### src/rtl/pc_ctrl_pkg.sv
// Shared types and constants for the fetch-stage program-counter controller.
package pc_ctrl_pkg;

    typedef enum logic [3:0] {
        BOOT  = 4'b0001,
        RUN   = 4'b0010,
        WAIT  = 4'b0100,
        REDIR = 4'b1000
    } pc_state_t;

    localparam int INSTR_BYTES = 4;
    localparam logic [31:0] DEFAULT_RESET_VEC = 32'h0000_0000;

endpackage

### src/rtl/pc_ctrl_if.sv
// Bundle between the fetch controller (slave) and the rest of the pipeline (master).
interface pc_ctrl_if #(
    parameter int WIDTH = 32,
    parameter int CNT_W = 16
);
    logic [WIDTH-1:0] PC;
    logic             BranchTaken;
    logic [WIDTH-1:0] BranchTarget;
    logic             LoadUseHazard;
    logic             ImemValid;
    logic             ImemReq;
    logic [WIDTH-1:0] PCNext;
    logic             Stall;
    logic             FlushD;
    logic             FlushE;
    logic [CNT_W-1:0] StallCount;

    modport master (
        output PC, BranchTaken, BranchTarget, LoadUseHazard, ImemValid,
        input  ImemReq, PCNext, Stall, FlushD, FlushE, StallCount
    );

    modport slave (
        input  PC, BranchTaken, BranchTarget, LoadUseHazard, ImemValid,
        output ImemReq, PCNext, Stall, FlushD, FlushE, StallCount
    );
endinterface

### src/rtl/pc_ctrl_stall_counter.sv
// Saturating cycle counter with enable and synchronous reset; sticks at all-ones.
module stall_counter #(
    parameter int CNT_W = 16
) (
    input  logic             clk,
    input  logic             rst,
    input  logic             en,
    output logic [CNT_W-1:0] count
);

    always_ff @(posedge clk) begin
        if (rst) begin
            count <= '0;
        end else if (en && (count != '1)) begin
            count <= count + CNT_W'(1);
        end
    end

endmodule

### src/rtl/pc_ctrl.sv
// Fetch-stage controller: picks PCNext, stalls PC and IF/ID, flushes D/E, and
// tracks a redirect that lands while an instruction fetch is still outstanding.
module pc_ctrl
    import pc_ctrl_pkg::*;
#(
    parameter int               WIDTH     = 32,
    parameter logic [WIDTH-1:0] RESET_VEC = WIDTH'(DEFAULT_RESET_VEC),
    parameter int               CNT_W     = 16
) (
    input  logic        clk,
    input  logic        rst,
    pc_ctrl_if.slave    bus
);

    pc_state_t        state, state_nx;
    logic [WIDTH-1:0] pending, pending_nx;
    logic [WIDTH-1:0] pc_plus4;
    logic [WIDTH-1:0] pc_next;
    logic             stall;
    logic             flush_d;
    logic             flush_e;
    logic             imem_req;
    logic [CNT_W-1:0] stall_count;

    assign pc_plus4 = bus.PC + WIDTH'(INSTR_BYTES);

    // Reset must drop Stall so the PC register is free to load the reset vector.
    always_comb begin
        state_nx   = state;
        pending_nx = pending;
        pc_next    = pc_plus4;
        stall      = 1'b0;
        flush_d    = 1'b0;
        flush_e    = 1'b0;
        imem_req   = 1'b0;
        if (rst) begin
            pc_next    = RESET_VEC;
            flush_d    = 1'b1;
            flush_e    = 1'b1;
            pending_nx = '0;
            state_nx   = BOOT;
        end else begin
            case (state)
                BOOT: begin
                    imem_req = 1'b1;
                    state_nx = bus.ImemValid ? RUN : WAIT;
                end
                RUN, WAIT: begin
                    imem_req = 1'b1;
                    if (bus.BranchTaken && (state == RUN)) begin
                        pc_next = bus.BranchTarget;
                        flush_d = 1'b1;
                        flush_e = 1'b1;
                    end else if (bus.BranchTaken) begin
                        stall      = 1'b1;
                        flush_e    = 1'b1;
                        pending_nx = bus.BranchTarget;
                        state_nx   = REDIR;
                    end else if (!bus.ImemValid) begin
                        stall    = 1'b1;
                        state_nx = WAIT;
                    end else if (bus.LoadUseHazard) begin
                        stall    = 1'b1;
                        flush_e  = 1'b1;
                        state_nx = RUN;
                    end else begin
                        state_nx = RUN;
                    end
                end
                REDIR: begin
                    // The word returning now belongs to the abandoned path; the newest redirect wins.
                    imem_req = 1'b1;
                    stall    = 1'b1;
                    if (bus.BranchTaken) begin
                        pending_nx = bus.BranchTarget;
                        flush_e    = 1'b1;
                    end
                    if (bus.ImemValid) begin
                        stall      = 1'b0;
                        flush_d    = 1'b1;
                        pc_next    = bus.BranchTaken ? bus.BranchTarget : pending;
                        pending_nx = '0;
                        state_nx   = RUN;
                    end
                end
                default: begin
                    state_nx = BOOT;
                end
            endcase
        end
    end

    always_ff @(posedge clk) begin
        if (rst) begin
            state   <= BOOT;
            pending <= '0;
        end else begin
            state   <= state_nx;
            pending <= pending_nx;
        end
    end

    stall_counter #(
        .CNT_W (CNT_W)
    ) u_stall_counter (
        .clk   (clk),
        .rst   (rst),
        .en    (stall),
        .count (stall_count)
    );

    assign bus.PCNext     = pc_next;
    assign bus.Stall      = stall;
    assign bus.FlushD     = flush_d;
    assign bus.FlushE     = flush_e;
    assign bus.ImemReq    = imem_req;
    assign bus.StallCount = stall_count;

endmodule

### src/flat_wrapper.sv
// flat-port wrapper written by rule: the top's interface ports become plain ports
module pc_ctrl_flat import pc_ctrl_pkg::*;
#(
    parameter int               WIDTH     = 32,
    parameter logic [WIDTH-1:0] RESET_VEC = WIDTH'(DEFAULT_RESET_VEC),
    parameter int               CNT_W     = 16
)
  (clk, rst, bus_PC, bus_BranchTaken, bus_BranchTarget, bus_LoadUseHazard, bus_ImemValid, bus_ImemReq, bus_PCNext, bus_Stall, bus_FlushD, bus_FlushE, bus_StallCount);
  pc_ctrl_if #(.WIDTH(WIDTH), .CNT_W(CNT_W)) bus_i ();
  input  logic clk;
  input  logic rst;
  input wire logic [$bits(bus_i.PC)-1:0] bus_PC;
  input wire logic [$bits(bus_i.BranchTaken)-1:0] bus_BranchTaken;
  input wire logic [$bits(bus_i.BranchTarget)-1:0] bus_BranchTarget;
  input wire logic [$bits(bus_i.LoadUseHazard)-1:0] bus_LoadUseHazard;
  input wire logic [$bits(bus_i.ImemValid)-1:0] bus_ImemValid;
  output wire logic [$bits(bus_i.ImemReq)-1:0] bus_ImemReq;
  output wire logic [$bits(bus_i.PCNext)-1:0] bus_PCNext;
  output wire logic [$bits(bus_i.Stall)-1:0] bus_Stall;
  output wire logic [$bits(bus_i.FlushD)-1:0] bus_FlushD;
  output wire logic [$bits(bus_i.FlushE)-1:0] bus_FlushE;
  output wire logic [$bits(bus_i.StallCount)-1:0] bus_StallCount;
  assign bus_i.PC = bus_PC;
  assign bus_i.BranchTaken = bus_BranchTaken;
  assign bus_i.BranchTarget = bus_BranchTarget;
  assign bus_i.LoadUseHazard = bus_LoadUseHazard;
  assign bus_i.ImemValid = bus_ImemValid;
  assign bus_ImemReq = bus_i.ImemReq;
  assign bus_PCNext = bus_i.PCNext;
  assign bus_Stall = bus_i.Stall;
  assign bus_FlushD = bus_i.FlushD;
  assign bus_FlushE = bus_i.FlushE;
  assign bus_StallCount = bus_i.StallCount;
  pc_ctrl #(.WIDTH(WIDTH), .RESET_VEC(RESET_VEC), .CNT_W(CNT_W)) u_core (.clk(clk), .rst(rst), .bus(bus_i));
endmodule
### config.mk
export PLATFORM = ihp-sg13g2
export DESIGN_NAME = pc_ctrl_flat
export DESIGN_NICKNAME = d
export VERILOG_FILES = /design/src/rtl/pc_ctrl_pkg.sv /design/src/rtl/pc_ctrl_if.sv /design/src/rtl/pc_ctrl_stall_counter.sv /design/src/rtl/pc_ctrl.sv /design/src/flat_wrapper.sv
export SDC_FILE = /design/constraint.sdc
export NUM_CORES = 1
export LEC_CHECK = 0
export BUFFER_PORTS_ARGS = -buffer_cell sg13g2_buf_4
export CAP_MARGIN = 10
export CORE_UTILIZATION = 49
export CTS_BUF_LIST = sg13g2_buf_4
export DETAILED_ROUTE_END_ITERATION = 8
export HOLD_SLACK_MARGIN = 0.06
export PLACE_DENSITY_LB_ADDON = 0.08
export SYNTH_ARGS = -nofsm -noshare
export SYNTH_HDL_FRONTEND = slang
export SYNTH_SLANG_ARGS = --single-unit
### constraint.sdc
create_clock -name clk -period 1.4 [get_ports clk]
set_clock_uncertainty 0.15 [all_clocks]
set_input_delay 0.14 -clock clk [delete_from_list [all_inputs] [get_ports clk]]
set_output_delay 0.14 -clock clk [all_outputs]
set_load 0.1 [all_outputs]
==> results of run 1 <==
-- area by class of cell --
class | count | area share, %
clock inverters | 7 | 0.336
tie cells | 52 | 3.33
multi-input cells | 346 | 32.8
clock buffers | 9 | 1.15
inverters | 13 | 0.769
flip-flops and latches | 52 | 22.8
repair buffers | 304 | 38.9
-- power by group --
part / total [mW] / switching [mW] / internal, mW
Sequential: 2.06 / 0.0210 / 2.04
Clock: 0.605 / 0.352 / 0.253
Combinational: 1.11 / 0.596 / 0.517
-- worst paths after layout --
check	start	endpoint
max reg2reg	u_core.state[1]$_SDFFE_PP0P_	u_core.state[2]$_SDFFE_PP0P_
min reg2reg	u_core.u_stall_counter.count[14]$_SDFFE_PP0P_	u_core.u_stall_counter.count[14]$_SDFFE_PP0P_
max	bus_PC[11]	bus_PCNext[24]
min	rst	u_core.pending[30]$_SDFFE_PP0P_
-- layer usage --
metal,wire length [um],vias up,share of wire (%),track usage (%)
Metal1,-,2270,-,-
Metal2,12000,2210,56,36.0
Metal3,7510,298,35,15.4
Metal4,2100,9,9.7,1.27
Metal5,35,-,0.16,0
-- logic make-up (layout without fill, tap and decap cells) --
group           count (synthesis)  after routing
compound gates                138            138
xor+xnor                       30             30
buf+inv                        50            333
flops                          52             52
mux                             3              3
other cells                     1             52
simple gates                  175            175
-- flip-flops by register name, summed over array words and instances, names as in the netlist --
name	cells
u_core.pending	32
u_core.state	4
u_core.u_stall_counter.count	16
-- worst min-delay path, stage by stage --
cell and delay [ns]:
buf_4 0.09, buf_1 0.15, nor2_1 0.06
-- per-stage QoR --
| step | setup slack [ns] | util (%) |
|---|---|---|
| after floorplan | -0.653 | - |
| after global placement | -0.267 | 76.0 |
| after detailed placement | -0.323 | 76.0 |
| after CTS | -0.310 | 88.0 |
| after global routing | -0.483 | 90.5 |
| final | -0.414 | 90.5 |
-- what timing repair did --
| action | 4_1_cts | 5_1_grt |
|---|---|---|
| endpoints found under the setup margin | 75 | 86 |
| hold endpoints to repair | 33 | 0 |
| pin swaps | 39 | 32 |
| gates resized for setup | 77 | 46 |
| setup buffers | 29 | 9 |
| hold buffers | 35 | 0 |
-- cell usage in the layout, fill, tap and decap left out, types with 3 or more instances in the layout --
cell type and instances:
tiehi 52, nor3_2 4, dfrbpq_2 17, dlygate4sd3_1 35, nor2b_1 3, or3_1 5
nand2_2 5, xnor2_1 16, and4_1 10, buf_8 61, or2_1 12, and2_1 4
buf_2 21, nand3b_1 4, dfrbpq_1 35, nor4_2 4, a22oi_1 70, nand3_1 13
nor2b_2 7, and3_1 5, buf_1 92, xor2_1 14, nand4_1 7, nor2_1 43
buf_4 99, nand2b_1 4, mux2_1 3, o21ai_1 32, inv_1 17, nor2_2 8
a21oi_2 19, nand2_1 29, buf_16 5, a21oi_1 13
==> metrics.md, run 1 <==
| Metric | Value |
|---|---|
| Status | `finished, violations left` |
| Violated checks | `setup timing` |
| Final Critical Period | `1.81 ns` |
| Fin worst setup slack | `-0.414 ns` |
| Worst path buffer plus inverter count | `4` |
| Reg clk slew, reported paths | `0.05 ns` |
| Area of the multi-input gates | `0.00371 sq mm` |
| Leakage power total | `213 nW` |
| Largest area contributor in the netlist | `dfrbpq_1` |
| Worst reg2reg setup slack | `-0.31 ns` |
| Max incr delay on CP | `0.23 ns` |
| Commonest cells in the synthesized netlist | `a22oi_1 (70), dfrbpq_1 (52), nor2_1 (50)` |
| Pins over their fanout limit | `0` |
| Residual DRC | `0` |
| Clock Tree Root | `buf_4` |
| Num CTS Buffers | `9` |
| WP data required | `1.11 ns` |
| Xor-xnor portion of the synthesized cell area | `6.77%` |
| Total clock sinks | `52` |
| Initial antenna violation count | `0` |
| Layout Cells excl Fill | `783` |
| # port buffers | `120` |
| RSZ-0062 raised after global routing | `true` |
| Share of cells above drive strength 1 | `33.2%` |
| Final hold vios | `0` |
| Clock buffer depth | `2` |
| Io pins | `121` |
| Top FF cell, synth | `dfrbpq_1` |
| # setup viols final | `55` |
| Mapped Avg Cell Area | `14.3 sq um` |
| # rows | `29` |
| Synth warn | `1` |
| Height of the die | `150 um` |
| Maximum vdd drop | `3.98 mV` |
| Register Area | `0.00258 sq mm` |
| Initial DRC count | `445` |
| DRT antenna net count | `0` |
| First-pass GRT wire length | `31,800 um` |
| Total gr overflow | `0` |
| Hold crit path type | `input pin to register` |
| Top post-synthesis cells by area | `dfrbpq_1 (40%), a22oi_1 (12%), nor2_1 (5.6%), a21oi_1 (4.5%), o21ai_1 (4.5%)` |
| Worst Reg2Reg Path Length in Cells | `15` |
| # fillers | `354` |
| Slew Limit Fails | `0` |
| Drt via density | `6.11` |
| DR vias | `4,787` |
| Placer Congestion | `0.533` |
| CTS tree | `done` |
| Synth-to-Final Area Change | `75.9%` |
| Slowest-stage cell, CP | `nor4_2` |
| WS Path Type | `input pin to primary output` |
| Tcrit/Tclk final | `130%` |
| Crit path depth | `10` |
| Worst path cell trace | `buf_4, nand4_1, buf_2, nor4_2, buf_1, nand4_1, xor2_1, o21ai_1, nor2b_2, buf_8` |
| Most frequent cell after synthesis | `a22oi_1` |
| Layout Nets | `847` |
| Core area | `0.0125 sq mm` |
| Largest fanout on the critical path | `4` |
| Placed cell count | `701` |
| Hold Path Depth | `3` |
| Post-synthesis compound-gate area fraction | `21.6%` |
| Largest family of logic cells by synthesized area | `simple AND/OR/NAND/NOR gates` |
| Library cells used by synthesis | `31` |
| Worst-Skew Late Latency | `0.24 ns` |
| Starting Density | `51.4%` |
| Die ar. | `0.0224 sq mm` |
| Design area | `0.0113 sq mm` |
| Avg WL per Cell | `27.7 um` |
| Number of global-route vias before repair | `4,563` |
| Count of state elements after synthesis | `52` |
| Largest net degree at the start of global routing | `9` |
| Least-Margin Pin Slew | `0.269 ns` |
| H-tree Lvls | `3` |
| Placed inst area | `0.00952 sq mm` |
| Worst path most repeated cell | `nand4_1` |
| WP data arrival | `1.52 ns` |
| Hold slack final | `0.0913 ns` |
| Sequential-to-total area share from yosys stat | `39.6%` |
| Total GRT Usage | `12.5%` |
| Multiplexer share of the synthesized area | `0.846%` |
| DIE WIDTH | `150 um` |
| Fmax | `0.551 GHz` |
| Cell count after synthesis | `449` |
| Setup crit end kind | `primary output` |
| Max cap viols | `0` |
| DP HPWL | `13,900 um` |
| Pwr Total | `3.78 mW` |
| Mapped Area | `0.00644 sq mm` |
| First-pass DRT Iterations | `5` |
| Setup TNS | `-13.04 ns` |
| CP Launch Type | `input pin` |
| Pwr dens | `334 mW/mm^2` |
| Ant diodes | `0` |
| Drt total wl | `21,700 um` |
| Simple-Gate Fraction of Synth Area | `24.9%` |
| Well-Tap Cells | `0` |
| Crit-path leading delay family | `simple AND/OR/NAND/NOR gates` |
| Area share of the leading cell type in the synthesized netlist | `39.6%` |
| Max-slew headroom | `89.3%` |
Power figures use the tool's default switching activity.
==> run 2: changes to the inputs <==
--- a/config.mk
+++ b/config.mk
@@ -12,6 +12,7 @@
 export DETAILED_ROUTE_END_ITERATION = 8
 export HOLD_SLACK_MARGIN = 0.06
 export PLACE_DENSITY_LB_ADDON = 0.08
+export SETUP_SLACK_MARGIN = 0.5
 export SYNTH_ARGS = -nofsm -noshare
 export SYNTH_HDL_FRONTEND = slang
 export SYNTH_SLANG_ARGS = --single-unit
==> metrics.md, run 2 (synthesis gave the netlist of run 1 again) <==
| Metric | Value |
|---|---|
| Pwr dens | `325 mW/mm^2` |
| Num CTS Buffers | `9` |
| Worst-Skew Late Latency | `0.25 ns` |
| First-pass DRT Iterations | `5` |
| Final Critical Period | `2.02 ns` |
| Hold crit path type | `input pin to register` |
| Ant diodes | `0` |
| Layout Cells excl Fill | `791` |
| Largest registers | `u_core.pending x32, u_core.u_stall_counter.count x16, u_core.state x4` |
| Largest fanout on the critical path | `3` |
| FF-to-FF End | `u_core.u_stall_counter.count[3]$_SDFFE_PP0P_` |
| RR Startpoint | `u_core.state[1]$_SDFFE_PP0P_` |
| WS Path Type | `input pin to primary output` |
| CP Launch Type | `input pin` |
| Worst path most repeated cell | `nand4_1` |
| Register Area | `0.00258 sq mm` |
| Worst reg2reg setup slack | `-0.34 ns` |
| Total GRT Usage | `12.8%` |
| Total gr overflow | `0` |
| Commonest cells after routing, fill and taps aside | `buf_1 (93), buf_4 (84), buf_8 (72)` |
| Pins over their fanout limit | `0` |
| # fillers | `195` |
| Placer Congestion | `0.543` |
| Slew Limit Fails | `0` |
| Min-delay src | `rst` |
| Least-Margin Pin Slew | `0.266 ns` |
| Total clock sinks | `52` |
| Number of global-route vias before repair | `4,698` |
| Placed cell count | `701` |
| Initial antenna violation count | `0` |
| Reg clk slew, reported paths | `0.05 ns` |
| Starting Density | `51.4%` |
| Initial DRC count | `755` |
| # rows | `29` |
| Largest register FFs | `32` |
| Height of the die | `150 um` |
| Layout Nets | `855` |
| Clock buffer depth | `2` |
| Largest net degree at the start of global routing | `9` |
| Placed inst area | `0.00952 sq mm` |
| # setup viols final | `77` |
| Well-Tap Cells | `0` |
| Leakage power total | `215 nW` |
| # port buffers | `120` |
| DR vias | `5,581` |
| DP HPWL | `13,900 um` |
| Synth-to-Final Area Change | `86.2%` |
| DIE WIDTH | `150 um` |
| Area of the multi-input gates | `0.00372 sq mm` |
| Final hold vios | `0` |
| WP data required | `1.11 ns` |
| Hold path endpoint | `u_core.u_stall_counter.count[12]$_SDFFE_PP0P_` |
| Max-slew headroom | `89.4%` |
| Max cap viols | `0` |
| RSZ-0062 raised after global routing | `true` |
| Slowest-stage cell, CP | `and4_1` |
| Fmax | `0.495 GHz` |
| Residual DRC | `0` |
| CTS tree | `done` |
| Drt via density | `7.06` |
| Max incr delay on CP | `0.25 ns` |
| Tcrit/Tclk final | `144%` |
| Fin worst setup slack | `-0.622 ns` |
| Die ar. | `0.0224 sq mm` |
| Crit. Startpoint | `bus_PC[11]` |
| Hold slack final | `0.0992 ns` |
| Core area | `0.0125 sq mm` |
| Maximum vdd drop | `5.54 mV` |
| Setup crit end kind | `primary output` |
| Clock Tree Root | `buf_4` |
| First-pass GRT wire length | `32,400 um` |
| Avg WL per Cell | `36.4 um` |
| Drt total wl | `28,800 um` |
| Hold Path Depth | `3` |
| WP data arrival | `1.73 ns` |
| Pwr Total | `3.90 mW` |
| Io pins | `121` |
| Status | `finished, violations left` |
| Violated checks | `setup timing` |
| Design area | `0.0120 sq mm` |
| Share of cells above drive strength 1 | `34.4%` |
| H-tree Lvls | `3` |
| Commonest non-fill, non-tap cell in the layout | `buf_1` |
| Top reg by flops | `u_core.pending` |
| Worst path cell trace | `buf_4, nand4_1, buf_2, buf_1, nor2_1, and4_1, nand4_1, xor2_1, o21ai_1, buf_8` |
| DRT antenna net count | `0` |
| Worst Reg2Reg Path Length in Cells | `12` |
## run 2: final cells by class
class	count	share of cell area (%)
Clock buffer	9	1.09
Clock inverter	7	0.318
Inverter	13	0.757
Multi-Input combinational cell	346	31.0
Sequential cell	52	21.5
Tie cell	52	3.15
Timing Repair Buffer	312	42.1
## run 2: power by group
part / switching [mW] / internal [mW]
registers: 0.0221 / 2.03
clock network: 0.410 / 0.254
logic: 0.652 / 0.527
total: 1.08 / 2.82
## run 2: routing by layer
layer / GRT usage (%) / wire length (um) / vias up
Metal4: 2.22 / 5440 / 18
Metal1: - / - / 2293
Metal2: 35.5 / 13500 / 2601
Metal5: 0 / 106 / -
Metal3: 16.1 / 9770 / 669
## run 2: per-stage QoR
step / utilization [%] / setup TNS, ns / worst slack [ns]
3_5_place_dp: 76.0 / -6.92 / -0.290
5_1_grt: 95.8 / -25.97 / -0.654
2_1_floorplan: - / -11.03 / -0.653
6_report: 95.8 / -19.55 / -0.622
4_1_cts: 89.5 / -11.89 / -0.331
3_3_place_gp: 76.0 / -5.60 / -0.262
## run 2: what timing repair did
action / CTS / global route
hold buffers: 34 / 0
endpoints found under the hold margin: 34 / 0
pin swaps: 32 / 51
endpoints found under the setup margin: 104 / 102
gates resized for setup: 97 / 53
setup buffers: 19 / 21
## run 2: worst max path at each step
stage | endpoint | cells after the start
final | bus_PCNext[31] | 10
after floorplan | bus_PCNext[22] | 7
after global placement | bus_PCNext[22] | 8
after detailed placement | bus_PCNext[22] | 8
after CTS | bus_PCNext[18] | 8
after global routing | bus_PCNext[31] | 10
## run 2: critical path: cells and delay by family
| family | cells | cell delay [ns] |
|---|---|---|
| AOI/OAI and AO/OA | 1 | 0.22 |
| xor gates and xnor gates | 1 | 0.16 |
| buffers and inverters | 4 | 0.46 |
| and+or+nand+nor | 4 | 0.75 |
==> run 3: changes to the inputs <==
==> constraint.sdc (replaced) <==
create_clock -name clk -period 1.4 [get_ports clk]
set_clock_uncertainty 0.15 [all_clocks]
set_input_delay 0.21 -clock clk [delete_from_list [all_inputs] [get_ports clk]]
set_output_delay 0.21 -clock clk [all_outputs]
set_load 0.1 [all_outputs]
==> metrics.md, run 3 <==
| Metric | Value |
|---|---|
| Total clock sinks | `52` |
| # port buffers | `120` |
| Largest net degree at the start of global routing | `9` |
| Placer Congestion | `0.545` |
| DP HPWL | `14,100 um` |
| Io pins | `121` |
| Status | `did not finish` |
| Mapped Avg Cell Area | `14.3 sq um` |
| DIE WIDTH | `150 um` |
| Sequential-to-total area share from yosys stat | `39.6%` |
| Xor-xnor portion of the synthesized cell area | `6.77%` |
| Height of the die | `150 um` |
| # rows | `29` |
| Synth warn | `1` |
| WEP type | `top-level output` |
| Log Error | `[ERROR DPL-0033] detailed placement checks failed during check placement.` |
| Worst setup endpoint GRT | `bus_PCNext[31]` |
| Clock buffer depth | `2` |
| Initial antenna violation count | `0` |
| H-tree Lvls | `3` |
| Num CTS Buffers | `9` |
| Simple-Gate Fraction of Synth Area | `24.9%` |
| Commonest cells in the synthesized netlist | `a22oi_1 (70), dfrbpq_1 (52), nor2_1 (50)` |
| Cell count after synthesis | `449` |
| Count of state elements after synthesis | `52` |
| Mapped Area | `0.00644 sq mm` |
| Post-synthesis compound-gate area fraction | `21.6%` |
| Area share of the leading cell type in the synthesized netlist | `39.6%` |
| Largest area contributor in the netlist | `dfrbpq_1` |
| Stage reached | `5_1_grt` |
| Clock Tree Root | `buf_4` |
| Starting Density | `51.4%` |
| Top FF cell, synth | `dfrbpq_1` |
| Most frequent cell after synthesis | `a22oi_1` |
| Largest family of logic cells by synthesized area | `simple AND/OR/NAND/NOR gates` |
| Library cells used by synthesis | `31` |
| Top post-synthesis cells by area | `dfrbpq_1 (40%), a22oi_1 (12%), nor2_1 (5.6%), a21oi_1 (4.5%), o21ai_1 (4.5%)` |
| Multiplexer share of the synthesized area | `0.846%` |
## run 3: cell counts after synthesis
No cell type changed its count.
## run 3: metrics by stage
stage                     instances  cell area (sq um)  utilization (%)  setup slack (ns)  hold slack [ns]
after CTS                       770              11600             92.3            -0.418           0.0681
after floorplan                 500               7140                -            -0.793            0.121
after global placement          704               9620             76.8            -0.412            0.145
after detailed placement        704               9620             76.8            -0.455            0.147
## run 3: repair_timing
item                                    4_1_cts
resized for setup                           103
setup buffers                                18
pin swaps                                    32
hold buffers                                 32
hold endpoints to repair                     32
gates cloned                                  0
endpoints found under the setup margin      104
## run 3: kinds of logic after synthesis
kind of cell | Yosys count
compound gates | 138
other cells | 1
xor+xnor | 30
mux | 3
flops | 52
buf+inv | 50
simple gates | 175
==> run 4: changes to the inputs <==
--- a/config.mk
+++ b/config.mk
@@ -7,12 +7,9 @@
 export LEC_CHECK = 0
 export BUFFER_PORTS_ARGS = -buffer_cell sg13g2_buf_4
 export CAP_MARGIN = 10
-export CORE_UTILIZATION = 49
-export CTS_BUF_LIST = sg13g2_buf_4
+export CORE_UTILIZATION = 40
 export DETAILED_ROUTE_END_ITERATION = 8
-export HOLD_SLACK_MARGIN = 0.06
-export PLACE_DENSITY_LB_ADDON = 0.08
-export SETUP_SLACK_MARGIN = 0.5
+export PLACE_DENSITY_LB_ADDON = 0.15
 export SYNTH_ARGS = -nofsm -noshare
 export SYNTH_HDL_FRONTEND = slang
 export SYNTH_SLANG_ARGS = --single-unit
==> constraint.sdc (replaced) <==
create_clock -name clk -period 1.82 [get_ports clk]
set_clock_uncertainty 0.15 [all_clocks]
set_input_delay 0.273 -clock clk [delete_from_list [all_inputs] [get_ports clk]]
set_output_delay 0.273 -clock clk [all_outputs]
set_load 0.1 [all_outputs]
==> metrics.md, run 4 (synthesis gave the netlist of run 1 again) <==
| Metric | Value |
|---|---|
| # setup viols final | `24` |
| Least-Margin Pin Slew | `0.307 ns` |
| Die ar. | `0.0262 sq mm` |
| H-tree Lvls | `3` |
| Slowest-stage cell, CP | `nand4_1` |
| Height of the die | `162 um` |
| Tcrit/Tclk final | `105%` |
| Avg WL per Cell | `24.4 um` |
| # rows | `33` |
| DR vias | `4,040` |
| CTS tree | `done` |
| Slew Limit Fails | `0` |
| Synth-to-Final Area Change | `57.6%` |
| Metal4 Wirelength | `538 um` |
| CP Launch Type | `input pin` |
| Well-Tap Cells | `0` |
| Largest fanout on the critical path | `6` |
| Total clock sinks | `52` |
| # fillers | `856` |
| Core area | `0.0157 sq mm` |
| WS Path Type | `input pin to primary output` |
| Final Critical Period | `1.92 ns` |
| Largest net degree at the start of global routing | `9` |
| Status | `finished, violations left` |
| Drt total wl | `17,300 um` |
| RSZ-0062 raised after global routing | `true` |
| Metal2 wire length | `9630 um` |
| Leakage power total | `426 nW` |
| Worst-Skew Late Latency | `0.23 ns` |
| Final hold vios | `0` |
| Max incr delay on CP | `0.20 ns` |
| Total GRT Usage | `8.97%` |
| Ant diodes | `0` |
| WL Metal3 | `7160 um` |
| Max cap viols | `0` |
| First-pass GRT wire length | `27,300 um` |
| Fin worst setup slack | `-0.0991 ns` |
| Worst Reg2Reg Path Length in Cells | `8` |
| First-pass DRT Iterations | `4` |
| DRT antenna net count | `0` |
| WP data arrival | `1.50 ns` |
| Top reg by flops | `u_core.pending` |
| FF-to-FF End | `u_core.pending[13]$_SDFFE_PP0P_` |
| Share of cells above drive strength 1 | `29.0%` |
| Setup crit end | `bus_PCNext[21]` |
| Initial DRC count | `233` |
| Post-CTS Hold Fix Bufs | `0` |
| RR Startpoint | `u_core.state[2]$_SDFFE_PP0P_` |
| Max-slew headroom | `87.7%` |
| Placer Congestion | `0.542` |
| Fmax | `0.521 GHz` |
| Design area | `0.0101 sq mm` |
| Initial antenna violation count | `0` |
| Clock buffer depth | `2` |
| Pins over their fanout limit | `0` |
| Residual DRC | `0` |
| DIE WIDTH | `162 um` |
| Commonest cells after routing, fill and taps aside | `buf_4 (94), buf_1 (78), a22oi_1 (70)` |
| Number of global-route vias before repair | `4,152` |
| Num CTS Buffers | `9` |
| Commonest non-fill, non-tap cell in the layout | `buf_4` |
| Maximum vdd drop | `3.78 mV` |
| Crit. Startpoint | `bus_PC[14]` |
| Worst reg2reg setup slack | `0.25 ns` |
| Io pins | `121` |
| Hold crit path type | `input pin to register` |
| Worst path cell trace | `buf_4, nand4_1, nor4_2, buf_2, and2_2, nand3_1, xnor2_1, a21o_2, buf_16` |
| DP HPWL | `13,700 um` |
| Violated checks | `setup timing` |
| Pwr dens | `271 mW/mm^2` |
| # port buffers | `120` |
| WP data required | `1.40 ns` |
| Total gr overflow | `0` |
| Largest register FFs | `32` |
| Final core occ | `64.5%` |
| Largest registers | `u_core.pending x32, u_core.u_stall_counter.count x16, u_core.state x4` |
| Drt via density | `5.69` |
| Setup crit end kind | `primary output` |
| Clock Tree Root | `buf_4` |
| Reg clk slew, reported paths | `0.06 ns` |
| Starting Density | `40.9%` |
| Layout Nets | `777` |
| Placed inst area | `0.00920 sq mm` |
-- run 4: area by class of cell --
type / count / area, sq um / share of cell area (%)
multi-input cells: 346 / 3630 / 35.7
repair buffers: 234 / 3370 / 33.2
flip-flops and latches: 52 / 2550 / 25.2
tie cells: 52 / 377 / 3.72
clock buffers: 9 / 131 / 1.29
inverters: 13 / 76.2 / 0.751
clock inverters: 4 / 21.8 / 0.215
-- run 4: where the power goes --
| group | total (mW) | switching (mW) | internal [mW] |
|---|---|---|---|
| clock network | 0.459 | 0.269 | 0.190 |
| registers | 1.58 | 0.0139 | 1.57 |
| logic | 0.708 | 0.405 | 0.302 |
-- run 4: repair_timing --
action	4_1_cts	5_1_grt
gates resized for setup	52	25
pin swaps	36	26
endpoints found under the setup margin	34	35
setup buffers	15	8
-- run 4: worst max-delay path: cells and delay by family --
family,cells,cell delay [ns]
compound gates,1,0.18
buf+inv,3,0.30
xor+xnor,1,0.12
simple gates,4,0.62
-- run 4: worst min path at each step --
stage	slack [ns]	endpoint	depth (start not counted)	startpoint
finish	0.04	u_core.pending[26]$_SDFFE_PP0P_	2	rst
CTS	0.02	u_core.pending[26]$_SDFFE_PP0P_	2	rst
floorplan	0.13	u_core.pending[0]$_SDFFE_PP0P_	2	u_core.pending[0]$_SDFFE_PP0P_
detailed placement	0.15	u_core.pending[2]$_SDFFE_PP0P_	2	u_core.pending[2]$_SDFFE_PP0P_
global route	0.009	u_core.pending[26]$_SDFFE_PP0P_	2	rst
global placement	0.14	u_core.pending[31]$_SDFFE_PP0P_	2	u_core.pending[31]$_SDFFE_PP0P_
-- run 4: layer usage --
| metal | GRT usage (%) | vias to the layer above | share of wire [%] |
|---|---|---|---|
| Metal5 | 0 | - | 0 |
| Metal4 | 0.104 | 0 | 3.1 |
| Metal3 | 13.2 | 102 | 41 |
| Metal2 | 23.8 | 1819 | 56 |
| Metal1 | - | 2119 | - |
-- run 4: metrics by stage --
| stage | worst slack [ns] | std cells | TNS (ns) | hold WS, ns | power (mW) |
|---|---|---|---|---|---|
| after floorplan | -0.499 | 500 | -5.70 | 0.131 | 1.97 |
| after global routing | -0.171 | 710 | -3.99 | 0.00934 | 2.85 |
| after CTS | -0.0853 | 704 | -1.31 | 0.0228 | 2.73 |
| final | -0.0991 | 710 | -1.15 | 0.0362 | 2.75 |
| after global placement | -0.116 | 676 | -0.974 | 0.141 | 2.20 |
| after detailed placement | -0.138 | 676 | -1.44 | 0.146 | 2.21 |
